===== src/rtl/cntr_pkg.sv =====
// Shared definitions for the tile's counter blocks: timer state encodings and default widths.
package cntr_pkg;
    localparam int DEF_COUNT_WIDTH = 4;

    typedef enum logic [1:0] {
        ST_IDLE   = 2'd0,
        ST_LOADED = 2'd1,
        ST_RUN    = 2'd2
    } tmr_state_t;
endpackage


===== src/rtl/down_timer.sv =====
// Loadable down-counting timer with one-shot / periodic reload and a registered expiry pulse.
module down_timer
    import cntr_pkg::*;
#(
    parameter int COUNT_WIDTH = DEF_COUNT_WIDTH
) (
    input  logic                   clk,
    input  logic                   rst,
    input  logic                   ena,
    input  logic                   load_valid,
    output logic                   load_ready,
    input  logic [COUNT_WIDTH-1:0] load_val,
    input  logic                   auto_reload,
    input  logic                   start,
    input  logic                   stop,
    output logic [COUNT_WIDTH-1:0] count,
    output logic                   busy,
    output logic                   done
);

    tmr_state_t             state;
    logic [COUNT_WIDTH-1:0] reload;

    // Decoded straight from the state flop, so no input reaches an output combinationally.
    assign load_ready = (state != ST_RUN);
    assign busy       = (state == ST_RUN);

    always_ff @(posedge clk or posedge rst) begin
        if (rst) begin
            state  <= ST_IDLE;
            count  <= '0;
            reload <= '0;
            done   <= 1'b0;
        end else begin
            done <= 1'b0;
            case (state)
                ST_IDLE: begin
                    if (load_valid) begin
                        reload <= load_val;
                        count  <= load_val;
                        state  <= ST_LOADED;
                    end
                end
                ST_LOADED: begin
                    if (load_valid) begin
                        reload <= load_val;
                        count  <= load_val;
                    end
                    if (start && !stop)
                        state <= ST_RUN;
                end
                ST_RUN: begin
                    // stop outranks the tick, including an expiring one
                    if (stop) begin
                        state <= ST_LOADED;
                    end else if (ena) begin
                        if (count != '0) begin
                            count <= count - 1'b1;
                        end else begin
                            done <= 1'b1;
                            if (auto_reload)
                                count <= reload;
                            else
                                state <= ST_IDLE;
                        end
                    end
                end
                default: state <= ST_IDLE;
            endcase
        end
    end

endmodule


===== config.mk =====
export PLATFORM = asap7
export DESIGN_NAME = down_timer
export DESIGN_NICKNAME = d
export VERILOG_FILES = /design/src/rtl/cntr_pkg.sv /design/src/rtl/down_timer.sv
export SDC_FILE = /design/constraint.sdc
export NUM_CORES = 1
export LEC_CHECK = 0
export BUFFER_PORTS_ARGS = -buffer_cell BUFx4_ASAP7_75t_R
export CAP_MARGIN = 20
export CORE_ASPECT_RATIO = 1.1
export CORE_MARGIN = 0.75
export CORE_UTILIZATION = 35
export CORNER = TC
export DETAILED_ROUTE_END_ITERATION = 6
export PLACE_DENSITY_LB_ADDON = 0.15
export SETUP_SLACK_MARGIN = 15.0
export SYNTH_ARGS = -nofsm -noshare
export SYNTH_HDL_FRONTEND = slang
export SYNTH_SLANG_ARGS = --single-unit

===== constraint.sdc =====
# times in ps, capacitances in fF
create_clock -name clk -period 240 [get_ports clk]
set_input_delay 36 -clock clk [delete_from_list [all_inputs] [get_ports clk]]
set_output_delay 36 -clock clk [all_outputs]
set_load 0.5 [all_outputs]

Word-level counts from Yosys, hierarchy flattened
Index checks and enable logic that the tools add are counted.

storage, ports and cells
  word-level logic and storage cells = 43
  bits of input ports = 11
  output and inout port bits = 7
  register bits = 11

cells by class
  muxes and demuxes = 17
  eq/ne operators = 12
  reductions and logical operators = 9
  add/subtract/negate cells = 1

operator list
  operator             number
  $mux 4               5
  $mux 2               6
  $ne 2x2->1 const B   5
  $reduce_and 5->1     2
  $ne 3x3->1 const B   3
  $pmux 4 s2           1
  $pmux 2 s3           1
  $mux 1               4
  $reduce_bool 4->1    1
  $sub 4x1->4 const B  1
  $ne 3x2->1 const B   1
  $eq 2x1->1 const B   1
  $eq 2x2->1 const B   1
  $logic_not 2->1      1
  $ne 2x1->1 const B   1
  $reduce_and 2->1     1
  $reduce_bool 2->1    1
  $reduce_or 2->1      1
  $logic_and 1x1->1    1
  $logic_not 1->1      1

Depth between registers and ports, before layout
Gate-level depths: netlist (run 1).

  depth after elaboration = 5
  gate-level depth with buffers = 5
  gate-level depth less buffers = 4

Worst setup path after synthesis (run 1)
Ideal clock, no wire load.

  path type = flip-flop to flip-flop
  from = register state[1]
  to = register count[0]
  arrival = 206.3 ps
  path buffers = 0
  cell stages (with the launch flop) = 5
  required time = 221.2 ps
  period minus slack after synthesis = 225.1 ps
  slack = 14.9 ps
  setup time = 18.8 ps
  cell sequence = DFFASRHQNx1 > NAND2x1 > OA31x2 > OR5x1 > OA21x2

on the way
  longest elaborated chain between the ends = 4
  elaborated cells between the ends (all ways) = 11
  classes of those cells = eq/ne (6); mux (1); reduce/logical (4)

RTL lines
  item                                                                     line              text
  start, declared                                                          down_timer.sv:21  tmr_state_t state;
  start signal, assigned                                                   down_timer.sv:30  state <= ST_IDLE;
  start signal, assigned                                                   down_timer.sv:41  state <= ST_LOADED;
  start signal, assigned                                                   down_timer.sv:50  state <= ST_RUN;
  $eq 2x1->1 / $logic_not 2->1 (equally long branches)                     down_timer.sv:36  case (state)
  $reduce_or 2->1 (no source line)                                         -
  $ne 2x1->1 (no source line) / $reduce_bool 2->1 (equally long branches)  -
  $reduce_and 5->1 (no source line)                                        -
  end signal, assigned                                                     down_timer.sv:40  count <= load_val;
  end signal, assigned                                                     down_timer.sv:47  count <= load_val;
  end signal, assigned                                                     down_timer.sv:58  count <= count - 1'b1;
  end, declared                                                            down_timer.sv:16  output logic [COUNT_WIDTH-1:0] count,

Several ways; a longest one is shown, not always the timed one.
A chain may end at the register's enable or synchronous reset.

Final worst setup path (run 1)
Ends and elaborated chain as after synthesis.

==> metrics.txt, run 1 <==
share of post-route cells with drive strength above 1=49.17%; first-pass GRT wire length=357 um; starting density of the core=35.89%; Max IR drop VDD=6.108 mV; Routed M4 length=around 11 um; area grow syn2layout=45.28%; initial drt markers=4; Worst Setup SP=state[1]$_DFFE_PP0P_; drt wl/cell=approximately 1.3 um; core area=between 20 and 30 um^2; Req. time, crit path=276 ps; number of distinct library cells after synthesis=25; CTS tree=built; Layout Nets=~130; clock sink count=11; register area share after synthesis=39.12%; Antenna Nets Post-Route=0; CTS Hold Buffers Added=0; clock slew at reported path FFs=22 ps; outcome=completed; Netlist Area Pre-Place=approximately 11 um^2; Die Ht=7.287 um; die area=49.27 um^2; worst slew pin tran=97.08 ps; CTS buffer count=3; Pwr Density=between 15000 and 20000 mW/mm^2; CP arrival=~260 ps; Avg Vias per Cell=5.438; top layer in use=M5; storage element area=4.170 um^2; Vias=881; Overall Global Routing Usage=6.056%; syn_area_per_cell=about 0.14 um^2; Setup crit start kind=flip-flop; port buffer count=17; final setup TNS=0 ps; M3 wire len=107 um; number of placed I/O pins=18; FF+latch count, synth=11; Layout Skew=2.468 ps; Static Leak=11.09 nW; clk buf depth=2; R2R setup slack=approximately 16 ps; Hold Vio Cnt, Final=0; DRC=0; worst reg2reg path endpoint=count[0]$_DFFE_PP0P_; max_cap viols=0; critical path class=flip-flop to flip-flop; Cells after Synth=78; worst skew pair latency=40 ps; Ant. Diodes=0; Max Slew Vio Count=0; minimum clock period=between 200 and 250 ps; Rows=21; Setup crit end kind=flip-flop; period utilisation layout=93.18%; Syn. warnings=1; RSZ-0062 raised after global routing=true; drt total wl=214 um; final core occ=52.14%; vias in the first global route=854; GR Overflow Total=0; Pre-Repair DR Iteration Count=2; gpl congestion=0.4600; H-tree depth=1; endpoints failing setup=0; Root Driver=BUFx2; wl on M2=84 um; Die X=~6.8 um; Rel. slew slack=69.66%; CP Max Fanout=4; Worst Hold Class=input port to async pin; Achievable Freq=4471 MHz; total power=238.2 uW; dpl hpwl=173.2 um; # fillers=171; largest net degree at the start of global routing=12; Multi-input gate area=5.730 um^2; Worst R2R Path Depth=6; FF-to-FF Start=state[1]$_DFFE_PP0P_
## layer usage
metal,track usage (%),vias to the layer above
M2,12.78,490
M4,2.072,16
M3,12.30,34
M5,2.557,0
M6,0,0
M7,0,-
M1,-,341
## power by group
group	leakage (nW)	internal (mW)	total [mW]	switching, mW
Combinational	8.87	0.0691	0.127	0.0581
Sequential	1.95	0.0662	0.0756	0.00938
Clock	0.273	0.0169	0.0354	0.0185
## timing repair
action / 4_1_cts / 5_1_grt
setup buffers: 3 / 3
pin swaps: 0 / 2
endpoints found under the setup margin: 2 / 5
gates resized for setup: 1 / 3
## stage by stage
stage                     hold slack, ps  cell area (um^2)  instances  worst slack [ps]
after detailed placement           69.44             14.54        152             23.23
after CTS                          21.54             15.15        159             14.18
after global placement             69.24             14.54        152             25.45
after global routing               19.52             15.48        162             8.207
after floorplan                    37.60             11.15         88             19.07
final                              21.56             15.48        162             16.36
## layout make-up
class,count,share of cell area (%)
well taps,42,7.910
clock buffers,4,1.883
tie cells,11,3.107
repair buffers,30,18.93
inverters,14,4.237
flip-flops and latches,11,26.93
multi-input cells,50,37.01
## placed cells by master, fill, tap and decap left out, types with 3 or more instances in the layout
cell	synthesis	layout
AND4x2	3	3
OA21x2	9	9
BUFx4	0	17
DFFASRHQNx1	11	11
AOI21x1	3	3
NAND2x1	9	7
BUFx3	0	12
OR3x1	3	3
AO21x1	3	3
INVx1	13	12
TIEHIx1	1	11
BUFx2	1	4
AND3x1	3	3
## synth_stat cells, drive strengths merged
cell type  number  area share (%)
TIEHI           1            0.41
AND3            3             2.5
NAND2           9             7.4
AO31            1             2.2
BUF             2             1.8
OR2             2             1.6
OAI22           2             2.7
AOI21           3             3.3
OR5             1             1.1
AO21            3             2.5
OA211           1             1.1
AOI211          2             3.3
AO211           1             2.2
OA21            9             8.6
NOR2            1            0.82
INV            14             6.0
OR3             3             2.5
OR4             1            0.96
OA31            2             4.1
DFFASRHQN      11              39
AND4            4             4.2
AND2            2             1.6
## cells by family after synthesis
family / count (synthesis) / synth area share [%]
and+or+nand+nor: 26 / 22.71
AOI/OAI and AO/OA: 24 / 29.96
buffers and inverters: 16 / 7.798
DFF: 11 / 39.12
other: 1 / 0.4104
## flip-flops by register name, summed over array words and instances (netlist names)
| register | flops |
|---|---|
| count | 4 |
| state | 2 |
| done | 1 |
| reload | 4 |
## worst max-delay path, cell delays in order, from the launching register on
cell and delay (ps):
DFFASRHQNx1 68, BUFx3 28, BUFx6f 19, NAND2x2 8, OA31x2 30, OR5x1 46, OA21x2 19
## worst max path at each step
| stage | endpoint | slack, ps | cells after the start |
|---|---|---|---|
| 4_1_cts | count[0]$_DFFE_PP0P_ | 14 | 6 |
| 5_1_grt | count[0]$_DFFE_PP0P_ | 8 | 6 |
| 3_3_place_gp | count[0]$_DFFE_PP0P_ | 25 | 4 |
| 3_5_place_dp | count[1]$_DFFE_PP0P_ | 23 | 5 |
| 2_1_floorplan | count[0]$_DFFE_PP0P_ | 19 | 4 |
| 6_report | count[0]$_DFFE_PP0P_ | 16 | 6 |
Note: power is estimated with default switching activity, not from simulation.
==> run 2: changes to the inputs <==
--- a/config.mk
+++ b/config.mk
@@ -12,6 +12,7 @@
 export CORE_UTILIZATION = 35
 export CORNER = TC
 export DETAILED_ROUTE_END_ITERATION = 6
+export GPL_TIMING_DRIVEN = 0
 export PLACE_DENSITY_LB_ADDON = 0.15
 export SETUP_SLACK_MARGIN = 15.0
 export SYNTH_ARGS = -nofsm -noshare
==> constraint.sdc (replaced) <==
# times in ps, capacitances in fF
create_clock -name clk -period 230 [get_ports clk]
set_input_delay 34.5 -clock clk [delete_from_list [all_inputs] [get_ports clk]]
set_output_delay 34.5 -clock clk [all_outputs]
set_load 0.5 [all_outputs]
==> run 2 against run 1 <==
Against the previous run: non-clock buffer count grew 6; final cell count grew 3.7%; routed wire length increased by 8.4%; critical path type unchanged; critical endpoint unchanged; largest power group unchanged; highest routed layer unchanged.
==> metrics.txt, run 2 (synthesized netlist as in run 1, its figures left out) <==
Achievable Freq=4564 MHz; total net switching power=about 98 uW; Static Leak=12.34 nW; endpoints failing setup=0; CP cell instances=BUFx3, BUFx6f, NAND2x2, OA31x2, OR5x1, OA21x2; CTS tree=built; worst slew pin tran=93.46 ps; starting density of the core=35.89%; RSZ-0062 raised after global routing=true; number of placed I/O pins=18; Die X=6.761 um; H-tree depth=1; # fillers=164; core area=29.70 um^2; worst reg2reg path endpoint=count[0]$_DFFE_PP0P_; gpl congestion=0.4597; Root Driver=BUFx2; Layout Nets=about 140; GR Overflow Total=0; Rel. slew slack=70.79%; port buffer count=17; Int Pwr=188.0 uW; period utilisation layout=between 90% and 100%; Ant. Diodes=0; R2R setup slack=approximately 11 ps; Die Ht=7.287 um; Vias=932; critical path class=flip-flop to flip-flop; DP Worst Slack=-1.732 ps; largest registers=count (4), reload (4), state (2); die area=49.27 um^2; total power=285.8 uW; Setup crit end kind=flip-flop; area grow syn2layout=53.08%; combinational power share=54.0%; Max IR drop VDD=about 7.0 mV; Worst Hold Class=input port to async pin; max_cap viols=0; outcome=completed; CP Max Fanout=4; slowest stage delay, CP=70 ps; Worst R2R Path Depth=6; Pre-Repair DR Iteration Count=2; drt wl/cell=1.381 um; share of post-route cells with drive strength above 1=51.59%; Pwr Density=17520 mW/mm^2; minimum clock period=219.1 ps; Reg power frac=27.6%; Rows=21; final setup TNS=0 ps; Antenna Nets Post-Route=0; Setup crit start kind=flip-flop; Worst Setup SP=state[1]$_DFFE_PP0P_; FF-to-FF Start=state[1]$_DFFE_PP0P_; clock share of power=18.4%; clock sink count=11; Max Slew Vio Count=0; largest net degree at the start of global routing=12; CP arrival=245 ps; first-pass GRT wire length=355 um; dpl hpwl=159.1 um; Layout Skew=3.277 ps; Sw Ratio=roughly a third; Slowest cell on crit path=DFFASRHQNx1; Req. time, crit path=256 ps; DRC=0; vias in the first global route=864; clock slew at reported path FFs=~24 ps; CTS Hold Buffers Added=0; most frequent cells in the layout=BUFx4, BUFx3, INVx1, DFFASRHQNx1, TIEHIx1; CTS buffer count=3; worst skew pair latency=~42 ps; drt total wl=232 um; initial drt markers=10; Overall Global Routing Usage=6.027%; clk buf depth=2; Hold Vio Cnt, Final=0; Avg Vias per Cell=~5.5; Setup WS post-layout=10.88 ps; most common cell after layout, fill and taps aside=BUFx4
run 2: cell types whose count changed in the layout (fill, tap and decap cells not counted), sizes merged:
cell  delta
BUF      +6
run 2: stage by stage:
step	util, %	cells	area, um^2	hold WS (ps)
floorplan	-	88	11.18	36.10
global placement	47.62	147	14.14	67.61
detailed placement	47.62	147	14.14	66.81
CTS	53.80	165	15.98	17.73
global route	54.93	168	16.32	17.57
finish	54.93	168	16.32	16.69
run 2: per-layer routing:
layer	routed length (um)	vias to the layer above	GRT usage, %
M1	-	353	-
M2	82	498	12.47
M3	118	64	12.36
M4	18	17	1.802
M5	12	0	2.922
M6	0	0	0
M7	0	-	0
run 2: timing repair:
item                       4_1_cts  5_1_grt
pin swaps                        1        0
setup buffers                   14        3
cloned                           0        0
setup endpoints to repair        6        7
gates resized for setup          3        2
run 2: final cells by class:
class | count | area, um^2 | share of cell area, %
Inverter | 14 | 0.6561 | 4.021
Clock buffer | 4 | 0.4228 | 2.592
Timing Repair Buffer | 34 | 3.281 | 20.11
Sequential cell | 11 | 4.170 | 25.56
Tie cell | 11 | 0.4811 | 2.949
Tap cell | 42 | 1.225 | 7.507
Multi-Input combinational cell | 50 | 5.788 | 35.48
Buffer | 2 | 0.2916 | 1.787
run 2: how the worst max path moves through the flow:
stage | end | slack [ps] | depth (start not counted)
2_1_floorplan | count[0]$_DFFE_PP0P_ | 10 | 4
3_3_place_gp | count[0]$_DFFE_PP0P_ | -2 | 4
3_5_place_dp | count[0]$_DFFE_PP0P_ | -2 | 4
4_1_cts | count[3]$_DFFE_PP0P_ | 11 | 5
5_1_grt | count[0]$_DFFE_PP0P_ | 5 | 6
6_report | count[0]$_DFFE_PP0P_ | 11 | 6
run 2: power by group through the flow:
stage | registers [mW] | logic, mW | clock network (mW)
2_1_floorplan | 0.0850 | 0.0756 | 0
3_3_place_gp | 0.0870 | 0.102 | 0
3_5_place_dp | 0.0872 | 0.102 | 0
4_1_cts | 0.0781 | 0.143 | 0.0529
5_1_grt | 0.0795 | 0.161 | 0.0549
6_report | 0.0788 | 0.154 | 0.0527
run 2: worst max-delay path, delay by kind of cell (launching register included):
| kind | cells | cell delay [ps] |
|---|---|---|
| flops | 1 | 70 |
| compound gates | 2 | 54 |
| buf+inv | 2 | 50 |
| simple gates | 2 | 29 |
